==> config.mk <==
export PLATFORM = asap7
export DESIGN_NAME = axi_burst_splitter
export DESIGN_NICKNAME = d
export VERILOG_FILES = /design/src/rtl/axi_burst_splitter.sv
export SDC_FILE = /design/constraint.sdc
export NUM_CORES = 1
export LEC_CHECK = 0
export BUFFER_PORTS_ARGS = -buffer_cell BUFx3_ASAP7_75t_R
export CAP_MARGIN = 15
export CORE_UTILIZATION = 50
export CORNER = BC
export DETAILED_ROUTE_END_ITERATION = 10
export GPL_TIMING_DRIVEN = 0
export PLACE_DENSITY = 0.81
export SLEW_MARGIN = 20
export SYNTH_ARGS = -nofsm -noshare
export SYNTH_HDL_FRONTEND = slang
export SYNTH_SLANG_ARGS = --single-unit
==> constraint.sdc <==
# times in ps, capacitances in fF
create_clock -name clk -period 660 [get_ports clk]
set_input_delay 0 -clock clk [delete_from_list [all_inputs] [get_ports clk]]
set_output_delay 0 -clock clk [all_outputs]
set_load 5 [all_outputs]
==> src/rtl/axi_burst_splitter.sv <==
// Splits a byte-granular transfer request into AXI4 AR/AW bursts, each capped at MAX_BURST_LEN beats and 4 KB safe.
// Optional CACHE_WRAP_BURST_EN: issues an eligible cache line fill as a single critical-word-first WRAP burst.
module axi_burst_splitter #(
  parameter int unsigned ADDR_WIDTH     = 32,
  parameter int unsigned DATA_WIDTH     = 32,
  parameter int unsigned ID_WIDTH       = 4,
  parameter int unsigned MAX_BURST_LEN  = 16,
  parameter int unsigned BYTE_CNT_WIDTH = 16
) (
  input  logic                      clk,
  input  logic                      rst,
  input  logic                      req_valid,
  output logic                      req_ready,
  input  logic [ADDR_WIDTH-1:0]     req_addr,
  input  logic [BYTE_CNT_WIDTH-1:0] req_bytes,
  input  logic [ID_WIDTH-1:0]       req_id,
  input  logic                      req_write,
  input  logic                      req_wrap,
  output logic                      ax_valid,
  input  logic                      ax_ready,
  output logic [ADDR_WIDTH-1:0]     ax_addr,
  output logic [7:0]                ax_len,
  output logic [2:0]                ax_size,
  output logic [1:0]                ax_burst,
  output logic [ID_WIDTH-1:0]       ax_id,
  output logic                      ax_write,
  output logic                      busy,
  output logic                      done
);

  localparam int unsigned BYTES = DATA_WIDTH / 8;
  localparam int unsigned SHIFT = $clog2(BYTES);
  localparam int unsigned RW    = BYTE_CNT_WIDTH + 1;
  localparam int unsigned AW1   = ADDR_WIDTH + 1;

  localparam logic [1:0] IDLE  = 2'd0;
  localparam logic [1:0] ISSUE = 2'd1;
  localparam logic [1:0] DONE  = 2'd2;

  localparam logic [1:0] BURST_INCR = 2'b01;
  localparam logic [1:0] BURST_WRAP = 2'b10;

  localparam logic [ADDR_WIDTH-1:0] ALIGN_MASK = ~ADDR_WIDTH'(BYTES - 1);

  logic [1:0]            state_q, state_n;
  logic [ADDR_WIDTH-1:0] cur_q, cur_n;
  logic [RW-1:0]         rem_q, rem_n;

  logic                  req_ready_n, ax_valid_n, busy_n, done_n, ax_write_n;
  logic [ADDR_WIDTH-1:0] ax_addr_n;
  logic [7:0]            ax_len_n;
  logic [1:0]            ax_burst_n;
  logic [ID_WIDTH-1:0]   ax_id_n;

  logic [AW1-1:0]        end_addr, total_beats;
  logic [ADDR_WIDTH-1:0] aligned, cur_adv;
  logic [8:0]            beats, issued;
  logic [RW-1:0]         rem_left;

  assign ax_size = 3'(SHIFT);

  // Beats that fit: bounded by what is left, the burst cap and the distance to the next 4 KB page.
  function automatic logic [8:0] burst_beats(input logic [11:0] off, input logic [RW-1:0] rem);
    logic [12:0] room;
    logic [31:0] lim;
    room = (13'd4096 - {1'b0, off}) >> SHIFT;
    lim  = 32'(MAX_BURST_LEN);
    if (32'(room) < lim) lim = 32'(room);
    if (32'(rem) < lim) lim = 32'(rem);
    return 9'(lim);
  endfunction

`ifdef CACHE_WRAP_BURST_EN
  // A line fill qualifies when it is exactly 2/4/8/16 beats, fits one burst and fits in a page.
  function automatic logic wrap_ok(input logic [BYTE_CNT_WIDTH-1:0] nb);
    logic ok;
    ok = 1'b0;
    for (int unsigned k = 2; k <= 16; k = k * 2) begin
      if (32'(nb) == k * BYTES && k <= MAX_BURST_LEN && k * BYTES <= 4096) ok = 1'b1;
    end
    return ok;
  endfunction
`else
  logic unused_wrap;
  assign unused_wrap = req_wrap;
`endif

  always_comb begin
    state_n     = state_q;
    cur_n       = cur_q;
    rem_n       = rem_q;
    req_ready_n = req_ready;
    ax_valid_n  = ax_valid;
    ax_addr_n   = ax_addr;
    ax_len_n    = ax_len;
    ax_burst_n  = ax_burst;
    ax_id_n     = ax_id;
    ax_write_n  = ax_write;
    busy_n      = busy;
    done_n      = 1'b0;
    beats       = 9'd0;

    end_addr    = AW1'(req_addr) + AW1'(req_bytes) - AW1'(1);
    total_beats = (end_addr >> SHIFT) - (AW1'(req_addr) >> SHIFT) + AW1'(1);
    aligned     = req_addr & ALIGN_MASK;
    issued      = 9'(ax_len) + 9'd1;
    cur_adv     = cur_q + (ADDR_WIDTH'(issued) << SHIFT);
    rem_left    = rem_q - RW'(issued);

    case (state_q)
      IDLE: begin
        if (req_valid) begin
          ax_id_n     = req_id;
          ax_write_n  = req_write;
          req_ready_n = 1'b0;
          busy_n      = 1'b1;
          if (req_bytes == '0) begin
            state_n = DONE;
            done_n  = 1'b1;
            rem_n   = '0;
          end else begin
            state_n    = ISSUE;
            ax_valid_n = 1'b1;
            cur_n      = aligned;
            rem_n      = RW'(total_beats);
            beats      = burst_beats(aligned[11:0], RW'(total_beats));
            ax_addr_n  = req_addr;
            ax_len_n   = 8'(beats - 9'd1);
            ax_burst_n = BURST_INCR;
`ifdef CACHE_WRAP_BURST_EN
            if (req_wrap && wrap_ok(req_bytes)) begin
              rem_n      = RW'(req_bytes >> SHIFT);
              ax_addr_n  = aligned;
              ax_len_n   = 8'((req_bytes >> SHIFT) - BYTE_CNT_WIDTH'(1));
              ax_burst_n = BURST_WRAP;
            end
`endif
          end
        end
      end
      ISSUE: begin
        if (ax_ready) begin
          cur_n = cur_adv;
          rem_n = rem_left;
          if (rem_left == '0) begin
            state_n    = DONE;
            ax_valid_n = 1'b0;
            done_n     = 1'b1;
          end else begin
            beats     = burst_beats(cur_adv[11:0], rem_left);
            ax_addr_n = cur_adv;
            ax_len_n  = 8'(beats - 9'd1);
          end
        end
      end
      DONE: begin
        state_n     = IDLE;
        req_ready_n = 1'b1;
        busy_n      = 1'b0;
      end
      default: begin
        state_n     = IDLE;
        req_ready_n = 1'b1;
        ax_valid_n  = 1'b0;
        busy_n      = 1'b0;
      end
    endcase
  end

  always_ff @(posedge clk or posedge rst) begin
    if (rst) begin
      state_q   <= IDLE;
      cur_q     <= '0;
      rem_q     <= '0;
      req_ready <= 1'b1;
      ax_valid  <= 1'b0;
      ax_addr   <= '0;
      ax_len    <= '0;
      ax_burst  <= '0;
      ax_id     <= '0;
      ax_write  <= 1'b0;
      busy      <= 1'b0;
      done      <= 1'b0;
    end else begin
      state_q   <= state_n;
      cur_q     <= cur_n;
      rem_q     <= rem_n;
      req_ready <= req_ready_n;
      ax_valid  <= ax_valid_n;
      ax_addr   <= ax_addr_n;
      ax_len    <= ax_len_n;
      ax_burst  <= ax_burst_n;
      ax_id     <= ax_id_n;
      ax_write  <= ax_write_n;
      busy      <= busy_n;
      done      <= done_n;
    end
  end

endmodule

Word level (Yosys, flattened, before mapping)

Cells that the tools add are included.

Add/sub/neg operators: 11
Order comparisons: 4
Equality and inequality tests: 7
Muxes and demuxes: 53
Bitwise operators: 3
Reduce and logical (&&, ||, !) cells: 12

Operator list:

| kind                   | count |
|---|---|
| $mux 32                | 13 |
| $pmux 32 s2            | 2 |
| $mux 8                 | 12 |
| $lt 17x32->1           | 2 |
| $mux 17                | 3 |
| $pmux 17 s2            | 1 |
| $add 32x11->32         | 1 |
| $sub 13x12->13 const A | 2 |
| $lt 11x5->1 const B    | 2 |
| $mux 11                | 2 |
| $add 19x16->19         | 1 |
| $sub 19x1->19 const B  | 1 |
| $add 17x2->17 const B  | 1 |
| $logic_not 17->1       | 1 |
| $sub 17x17->17         | 1 |
| $sub 17x9->17          | 1 |
| $logic_not 16->1       | 1 |
| $pmux 8 s2             | 1 |
| $sub 8x1->8 const B    | 2 |
| $mux 1                 | 10 |
| $ne 2x2->1 const B     | 5 |
| $reduce_and 5->1       | 2 |
| $add 8x1->9 const B    | 1 |
| $reduce_and 3->1       | 3 |
| 11 further kinds       | 19 |

Bits in registers: 101
Bits of input ports: 58
Output and inout port bits: 54

Logic depth before layout (Yosys ltp)

Gate-level depths: netlist (run 1).

Depth after elaboration: 17
Gate-level depth with buffers: 27

Worst setup path after synthesis (run 1)

No wires, ideal clock.

Path kind: flip-flop to flip-flop
From: register ax_len[1]
To: register ax_addr[31]
Library setup time: 5.3 ps
Arrival: 655.5 ps
Path slack: -0.8 ps
Cell stages (with the launch flop): 27
Path buffers: 2
Cells stage by stage: DFFASRHQNx1 BUFx2 OR4x1 XNOR2x2 AND2x2 OA33x2 BUFx3 AND3x1 OA21x2 AO21x1 FAx1 INVx1 OR3x1 OR3x1 OR3x1 OR2x2 OR3x1 OR3x1 OR3x1 OR3x1 OR2x2 OR3x1 OR2x2 OR3x1 AND3x1 AO21x1 OA21x2

Cells in the longest elaborated chain, start to end: 5

RTL lines:

| what                                                      | line     | source |
|---|---|---|
| from (decl)                                               | 22       | `output logic [7:0] ax_len,` |
| from (signal assigned)                                    | 191      | `ax_len <= ax_len_n;` |
| $add 8x1->9 (*)                                           | 106      | `issued = 9'(ax_len) + 9'd1;` |
| $sub 17x9->17 or $add 32x11->32 (tied branches)           | 108, 107 |  |
| $logic_not 17->1 or $mux 32 (tied branches)               | 145      | `if (rem_left == '0) begin` |
| $ne 2x2->1 (no line) or $mux 32 (tied branches)           | --       |  |
| $reduce_and 5->1 (no line) or $pmux 32 s2 (tied branches) | --       |  |
| to (signal assigned)                                      | 190      | `ax_addr <= ax_addr_n;` |
| to (decl)                                                 | 21       | `output logic [ADDR_WIDTH-1:0] ax_addr,` |

Mark *: on every way between the ends. The rest lies on a longest branch, timed or not. The select of a mux whose other input is x is not followed.
A chain may end at the register's enable or synchronous reset.

Final worst setup path (run 1)

Same ends and word-level chain as after synthesis.

==> metrics.txt, run 1 <==
DRC viols 0; Slew headroom 66.14%; full die area 357.8 um2; Crit path max-delay family simple AND/OR/NAND/NOR gates; H-tree depth 3; wire length on M2 1.113 mm; synth unique cells 54; PortBufs 89; die width 18.92 um; Crit-path slowest cell DFFASRHQNx1; WL final 3.247 mm; remaining global-route overflow 0; #FFs+latches synth 96; Post-Synthesis Cells 1146; fraction of layout cells with a size suffix above 1 44.08%; CORE AREA 282.0 um2; crit end category flip-flop; crit path DAT 701 ps; vias post-DR 11542; Final Hold Vio Count 0; Clock transition at path regs 24 ps; worst-margin pin slew 108.4 ps; peak supply drop 3.542 mV; TritonCTS clock tree built; Layout area overhead 18.15%; Max Freq 1.530 GHz; remaining antenna violation count 0; setup TNS 0 ps; first-pass GRT wire length 5.140 mm; Buf/Inv on CP 5; vias per inst 7.324; M3 wire len 1.726 mm; Antenna diodes 0; path type of the worst min-delay path input port to flip-flop; Clk Latency, worst-skew pair 52 ps; Boundary Pins 112; Nets 1514; Final Setup Violations 0; Final Cycle Share 99.00%; largest net degree at the start of global routing 48; Leak Pwr 112.9 nW; final instance area 169.0 um2; DR WL/cell 2.060 um; TritonCTS Sinks 96; max cap viols 0; Final Slew Violations 0; most used cell, CP OR3x2; Setup crit start kind flip-flop; via count of the first global-routing pass 10582; Clock Skews 4.845 ps; Mapped Avg Cell Area 0.1248 um2; placed cell areas 159.4 um2; part of the Yosys area used for sequential elements 25.44%; fin crit period 653.4 ps; GP Congestion 0.6045; crit-path max FO 8; crit path kind flip-flop to flip-flop; Core Util, Final 59.93%; Post-DP HPWL 2.504 mm; drt first-iter violations 232; FFs w/ async S/R, synth 100.0%; Die Span Y 18.92 um; Clock Path Buffers 2; required time of the critical path 707 ps; row cnt 62; Primary FF master, synth DFFASRHQNx1; first drt pass iteration count 4; gr usage total 10.89%; Cell Area, Synth 143.1 um2; Starting Density 50.72%; WL M4 333 um; PwrDens 9053 nW/um2; Ys Warns 1; slowest cell delay on critical path 45 ps; root buf cell BUFx4; status completed; cts bufs inserted 9
## placed cells by master, fill, tap and decap left out, types with 47 or more instances in the layout
master / count
BUFx2: 147
OA21x2: 82
AO21x1: 107
INVx1: 113
AND3x1: 55
DFFASRHQNx1: 96
TIEHIx1: 97
XNOR2x2: 81
BUFx3: 110
OR2x2: 47
NAND2x1: 89
## metrics by stage
step / cells / hold WS [ps] / total power [mW] / setup slack [ps]
2_1_floorplan: 1244 / 4.562 / 1.259 / 1.647
3_5_place_dp: 1459 / 9.805 / 1.377 / -36.19
5_1_grt: 1576 / 0.1037 / 1.577 / -0.2007
3_3_place_gp: 1457 / 17.83 / 1.367 / -28.92
6_report: 1576 / 0.5547 / 1.530 / 6.570
4_1_cts: 1570 / 0.07842 / 1.519 / 5.213
## worst register-to-register path: stages (launching register included)
cell and delay (ps):
DFFASRHQNx1 45, BUFx6f 17, OR4x1 22, OR2x2 19
BUFx2 19, INVx2 12, OA33x2 30, BUFx3 19
AND3x1 15, OA21x2 16, AO21x1 20, FAx1 23
INVx1 14, OR3x2 32, OR3x2 32, OR3x2 32
OR2x6 24, OR3x2 30, OR3x2 28, OR3x2 26
OR3x1 28, OR2x2 21, OR3x1 27, OR2x2 25
OR3x1 23, AND3x1 13, AO21x1 18, OA21x2 18
## repair_timing
item,4_1_cts,5_1_grt
hold buffers,88,2
setup buffers,7,4
resized for setup,8,2
endpoints found under the setup margin,6,6
pin swaps,5,5
cloned,0,0
hold endpoints to repair,154,3
## cell families (layout without fill, tap and decap cells)
logic type | after synthesis | in the layout | share of synthesized area (%)
AND/OR/NAND/NOR | 393 | 393 | 25.87
adder cells (fa/ha/maj) | 21 | 21 | 2.385
flip-flops | 96 | 96 | 25.44
AO/OA/AOI/OAI | 329 | 329 | 25.46
XOR/XNOR | 117 | 117 | 13.21
other | 2 | 100 | 0.06115
buffers and inverters | 188 | 396 | 7.583
## power by group
| group | switching (mW) | internal (mW) | leakage (nW) |
|---|---|---|---|
| registers | 0.0505 | 0.264 | 11.4 |
| logic | 0.511 | 0.578 | 100 |
| clock network | 0.0859 | 0.0411 | 1.21 |
| total | 0.647 | 0.883 | 113 |
## area by class of cell
| class | count | area [um2] |
|---|---|---|
| Multi-Input combinational cell | 860 | 95.91 |
| Timing Repair Buffer | 192 | 15.95 |
| Tie cell | 100 | 4.374 |
| Sequential cell | 96 | 36.39 |
| Tap cell | 124 | 3.616 |
| Fill cell | 1454 | 113.0 |
| Clock buffer | 9 | 0.9185 |
| Clock inverter | 7 | 0.8894 |
| Buffer | 73 | 5.905 |
| Inverter | 115 | 5.074 |
## state kept, by name (all words and copies together) (netlist names)
name	cells
ax_len	5
rem_q	17
busy	1
ax_addr	32
ax_burst	1
state_q	2
req_ready	1
cur_q	30
ax_write	1
done	1
ax_id	4
ax_valid	1
## worst paths after layout
path / from / end / slack, ps / depth (start not counted)
max: ax_len[1] / ax_addr[31] / 7 / 27
min: req_addr[22] / cur_q[22] / 0.6 / 5
max reg2reg: ax_len[1] / ax_addr[31] / 7 / 27
min reg2reg: ax_valid / ax_valid / 39 / 1
max in group asynchronous: rst / req_ready / 579 / 8
min in group asynchronous: rst / ax_addr[21] / 10 / 7
## layer usage
| layer | global-route usage [%] | part of all wire, % |
|---|---|---|
| M7 | 0 | 0 |
| M6 | 0 | 0 |
| M5 | 2.078 | 2.3 |
| M4 | 1.748 | 10 |
| M3 | 24.37 | 53 |
| M2 | 24.36 | 34 |
## cells in the mapped netlist (3+ instances only)
library cell  number  area (um2)
OR3x2              3      0.3062
AO22x1             4      0.5249
OA211x2           20       2.333
OAI21x1           30       3.499
NOR2x1            38       3.324
BUFx3              8      0.6998
BUFx6f             5      0.7290
BUFx2             60       4.374
FAx1               9       1.837
OAI22x1            3      0.4374
AOI221x1           3      0.6124
AO21x1           107       9.360
NOR3x1             9       1.443
OA21x2            82       8.369
XNOR2x1            9       1.575
AO211x2            5       1.166
XNOR2x2           81       12.99
NAND3x1            7       1.123
OR5x1              4      0.4666
AND3x1            55       4.811
AOI211x1           5      0.8748
AO32x1            11       1.283
AOI22x1            5      0.7290
MAJx2             12       1.575
INVx1            114       4.986
AOI21x1           30       3.499
AO21x2             4      0.4082
XOR2x2            27       4.330
NAND2x1           89       7.786
OR3x1             50       4.374
AND4x1            20       2.041
AO221x1            4      0.5832
AND2x2            46       4.024
OA31x2             3      0.6561
OR2x2             48       4.199
DFFASRHQNx1       96       36.39
OR4x1             15       1.531
Note: power is estimated with default switching activity, not from simulation.
==> inputs of run 2 (changes only) <==
--- a/config.mk
+++ b/config.mk
@@ -11,7 +11,7 @@
 export CORNER = BC
 export DETAILED_ROUTE_END_ITERATION = 10
 export GPL_TIMING_DRIVEN = 0
-export PLACE_DENSITY = 0.81
+export PLACE_DENSITY = 0.74
 export SLEW_MARGIN = 20
 export SYNTH_ARGS = -nofsm -noshare
 export SYNTH_HDL_FRONTEND = slang
==> metrics.txt, run 2 (synthesis gave the netlist of run 1 again) <==
Clk Latency, worst-skew pair 52 ps; required time of the critical path 707 ps; GP Congestion 0.6132; crit path kind flip-flop to flip-flop; first drt pass iteration count 4; path type of the worst min-delay path input port to flip-flop; Slew headroom 66.39%; Antenna diodes 0; DR WL/cell 2.062 um; most frequent cells in the layout BUFx2, INVx1, BUFx3; crit path DAT 687 ps; peak supply drop 3.529 mV; fraction of layout cells with a size suffix above 1 43.97%; fin crit period 640.1 ps; Final Slew Violations 0; wire length on M2 1.156 mm; setup TNS 0 ps; cts bufs inserted 9; Most flops, register ax_addr; PortBufs 89; H-tree depth 3; Multi-input gate area 95.89 um2; status completed; root buf cell BUFx4; Final Hold Vio Count 0; via count of the first global-routing pass 10442; Layout fillers 1565; worst-margin pin slew 107.6 ps; Clock Skews 4.538 ps; max cap viols 0; WL M4 296 um; die width 18.92 um; remaining global-route overflow 0; Setup crit start kind flip-flop; TritonCTS Sinks 96; vias post-DR 11363; commonest non-fill, non-tap cell in the layout BUFx2; max layer used M7; Leak Pwr 112.6 nW; CORE AREA 282.0 um2; largest net degree at the start of global routing 41; Final Cycle Share 96.98%; TritonCTS clock tree built; Core Util, Final 59.95%; Max Freq 1.562 GHz; RSZ-0062 raised after global routing no; Die Span Y 18.92 um; M3 wire len 1.699 mm; vias per inst 7.215; DRC viols 0; full die area 357.8 um2; drt first-iter violations 220; Post-DP HPWL 2.523 mm; crit end category flip-flop; PwrDens 9032 nW/um2; Boundary Pins 112; max FFs per register 32; Clock Path Buffers 2; biggest regs ax_addr (32), cur_q (30), rem_q (17); remaining antenna violation count 0; WL final 3.247 mm; gr usage total 10.95%; first-pass GRT wire length 5.126 mm; Final Setup Violations 0; row cnt 62; Seq. cell area 36.39 um2; Clock transition at path regs 24 ps; Starting Density 50.72%; Layout area overhead 18.18%; crit-path max FO 8; Nets 1513
run 2: cell types whose count changed in the layout (fill, tap and decap cells not counted), sizes merged:
cell	change
INV	-2
CKINVDC	+1
run 2: power breakdown:
part           leakage [nW]  switching [mW]  internal (mW)
clock network          1.22          0.0852         0.0424
logic                   100           0.509          0.577
registers              11.4          0.0494          0.264
run 2: path summary, 6_finish.rpt:
check / from / endpoint / slack, ps / cells after the start
worst max-delay path: ax_len[1] / cur_q[31] / 20 / 27
worst min-delay path: req_addr[24] / ax_addr[24] / 2 / 6
worst max register to register: ax_len[1] / cur_q[31] / 20 / 27
worst min register to register: req_ready / req_ready / 39 / 1
max in group asynchronous: rst / req_ready / 582 / 7
min in group asynchronous: rst / ax_addr[20] / 8 / 7
run 2: cell type report:
type                            count  area share (%)
Buffer                             73           3.449
Clock buffer                       10          0.5864
Clock inverter                      6          0.6123
Inverter                          115           3.001
Multi-Input combinational cell    860           56.72
Sequential cell                    96           21.52
Tap cell                          124           2.139
Tie cell                          100           2.587
Timing Repair Buffer              191           9.383
run 2: timing repair:
item	4_1_cts	5_1_grt
gates resized for setup	5	2
hold buffers	88	2
setup buffers	6	4
setup endpoints to repair	6	6
pin swaps	5	5
hold endpoints to repair	154	2
run 2: layer usage:
layer,up-vias,global-route usage (%)
M1,4391,-
M7,-,0.1250
M6,2,0.05207
M5,2,2.521
M4,88,1.748
M3,658,24.15
M2,6222,24.40
run 2: metrics by stage:
stage	std cells	area, um2	setup WS, ps	total power, mW	hold slack [ps]
finish	1575	169.1	19.91	1.527	1.506
global route	1575	169.1	2.042	1.576	0.1900
CTS	1569	168.5	6.989	1.519	0.1238
detailed placement	1459	159.4	-36.27	1.378	12.70
global placement	1457	158.8	-32.11	1.369	16.74
floorplan	1244	147.4	1.647	1.259	4.562
run 2: critical path: stages (launching register included):
cell and delay (ps):
DFFASRHQNx1 42, BUFx3 20, OR4x1 21, OR2x2 17, BUFx2 19, INVx2 10, OA33x2 30, BUFx3 19
AND3x1 15, OA21x2 16, AO21x1 20, FAx1 23, INVx1 13, OR3x2 31, OR3x2 31, OR3x2 32
OR2x6 23, OR3x1 23, OR3x2 27, OR3x2 26, OR3x1 27, OR2x2 21, OR3x1 26, OR2x2 24
OR3x1 22, AND3x1 13, AO21x1 18, OA21x2 18
==> inputs of run 3 (changes only) <==
--- a/config.mk
+++ b/config.mk
@@ -5,7 +5,7 @@
 export SDC_FILE = /design/constraint.sdc
 export NUM_CORES = 1
 export LEC_CHECK = 0
-export BUFFER_PORTS_ARGS = -buffer_cell BUFx3_ASAP7_75t_R
+export BUFFER_PORTS_ARGS = -buffer_cell BUFx2_ASAP7_75t_R
 export CAP_MARGIN = 15
 export CORE_UTILIZATION = 50
 export CORNER = BC
==> metrics.txt, run 3 (synthesis gave the netlist of run 1 again) <==
Tot Pwr 1.521 mW; Leak Pwr 110.1 nW; largest net degree at the start of global routing 37; biggest regs ax_addr (32), cur_q (30), rem_q (17); Clk Latency, worst-skew pair 52 ps; M3 GRT Util 23.91%; Boundary Pins 112; Setup crit start kind flip-flop; Critical R2R Launch ax_len[1]; Clock Skews 4.320 ps; Slew headroom 66.96%; root buf cell BUFx4; drt first-iter violations 254; vias per inst 7.316; die width 18.92 um; Clock Path Buffers 2; first drt pass iteration count 3; Layout fillers 1521; Layout area overhead 17.36%; gr usage total 10.87%; Die Span Y 18.92 um; Int Power 0.8792 mW; TritonCTS clock tree built; Final Slew Violations 0; DRC viols 0; crit end category flip-flop; M2 usage 24.88%; Switching Fraction 42.19%; PortBufs 89; final instance area 167.9 um2; Antenna diodes 0; placed cell areas 158.1 um2; Multi-input gate area 95.91 um2; Max Freq 1.544 GHz; Clock transition at path regs 23 ps; crit path DAT 695 ps; cts bufs inserted 9; min-delay src req_addr[10]; M4 usage 1.759%; status completed; remaining global-route overflow 0; TritonCTS Sinks 96; Post-DP HPWL 2.519 mm; register share of total power 20.6%; fin crit period 647.7 ps; DR WL/cell 2.057 um; Final Hold Vio Count 0; Final Cycle Share 98.13%; DP Cell Count 1459; full die area 357.8 um2; PwrDens 9060 nW/um2; clock share of power 8.7%; CORE AREA 282.0 um2; via count of the first global-routing pass 10387; worst reg-to-reg path cell count 26; max FFs per register 32; GP Congestion 0.6130; most frequent cells in the layout BUFx2, INVx1, AO21x1; peak supply drop 2.762 mV; Starting Density 50.72%; reg-to-reg critical path endpoint cur_q[31]; Crit-path slowest cell DFFASRHQNx1; Comb power frac 70.7%; first-pass GRT wire length 5.126 mm; worst-margin pin slew 105.7 ps; Seq. cell area 36.39 um2; Final Setup Violations 0; max cap viols 0; crit-path max FO 8; required time of the critical path 707 ps; slowest cell delay on critical path 45 ps; Worst Hold Path EP cur_q[10]; row cnt 62; path type of the worst min-delay path input port to flip-flop; Sw Pwr 0.6418 mW; WHS Path Cells 4; fraction of layout cells with a size suffix above 1 44.00%; H-tree depth 3; Most flops, register ax_addr; remaining antenna violation count 0; most used cell, CP OR3x2; Nets 1512; crit path kind flip-flop to flip-flop; busiest grt layer M2; vias post-DR 11515; r2r setup slk 12 ps; Non-Filler Instances 1574; commonest non-fill, non-tap cell in the layout BUFx2; WL final 3.238 mm
## run 3: repair_timing
| action | in CTS | in global routing |
|---|---|---|
| endpoints found under the hold margin | 118 | 3 |
| setup buffers | 5 | 6 |
| resized for setup | 7 | 3 |
| endpoints found under the setup margin | 6 | 3 |
| pin swaps | 5 | 6 |
| hold buffers | 86 | 2 |
| cloned | 0 | 0 |
## run 3: worst max-delay path by stage
stage	start	to	slack, ps	cells past startpoint
final	ax_len[1]	cur_q[31]	12	26
after global routing	ax_len[1]	cur_q[31]	-0.7	26
after CTS	ax_len[0]	cur_q[31]	2	27
after detailed placement	ax_len[1]	cur_q[31]	-40	26
after global placement	ax_len[1]	cur_q[31]	-32	26
after floorplan	ax_len[1]	ax_addr[31]	2	26
## run 3: worst max-delay path: cells and delay by family (launching register included)
kind                     cells  cell delay [ps]
buffers and inverters        3               49
AND/OR/NAND/NOR             16              397
XOR/XNOR                     1               23
AO/OA/AOI/OAI                5               98
flip-flops                   1               45
adder cells (fa/ha/maj)      1               23
## run 3: layer usage
| metal | routed length, um | vias up |
|---|---|---|
| M1 | - | 4392 |
| M2 | 1172 | 6363 |
| M3 | 1697 | 688 |
| M4 | 301 | 72 |
| M5 | 67 | 0 |
| M6 | 0 | 0 |
| M7 | 0 | - |
## run 3: power groups by stage
| stage | sequential, mW | combinational (mW) | clock, mW |
|---|---|---|---|
| floorplan | 0.315 | 0.943 | 0 |
| global placement | 0.321 | 1.04 | 0 |
| detailed placement | 0.319 | 1.05 | 0 |
| CTS | 0.313 | 1.07 | 0.133 |
| global route | 0.317 | 1.12 | 0.139 |
| finish | 0.314 | 1.08 | 0.132 |
## run 3: per-stage QoR
| step | util (%) | TNS [ps] | hold slack [ps] | worst slack, ps |
|---|---|---|---|---|
| detailed placement | 56.07 | -171.9 | 13.05 | -40.30 |
| global route | 59.53 | -1.261 | 0.3115 | -0.6940 |
| floorplan | - | 0 | 4.562 | 1.647 |
| finish | 59.53 | 0 | 2.078 | 12.33 |
| global placement | 55.83 | -124.7 | 18.12 | -31.75 |
| CTS | 59.23 | 0 | 0.07534 | 1.779 |
## run 3: layout make-up
type / instances / area share (%)
plain buffers: 73 / 3.517
clock buffers: 10 / 0.6513
clock inverters: 6 / 0.6079
inverters: 115 / 3.022
multi-input cells: 860 / 57.13
flip-flops and latches: 96 / 21.68
well taps: 124 / 2.154
tie cells: 100 / 2.605
repair buffers: 190 / 8.641
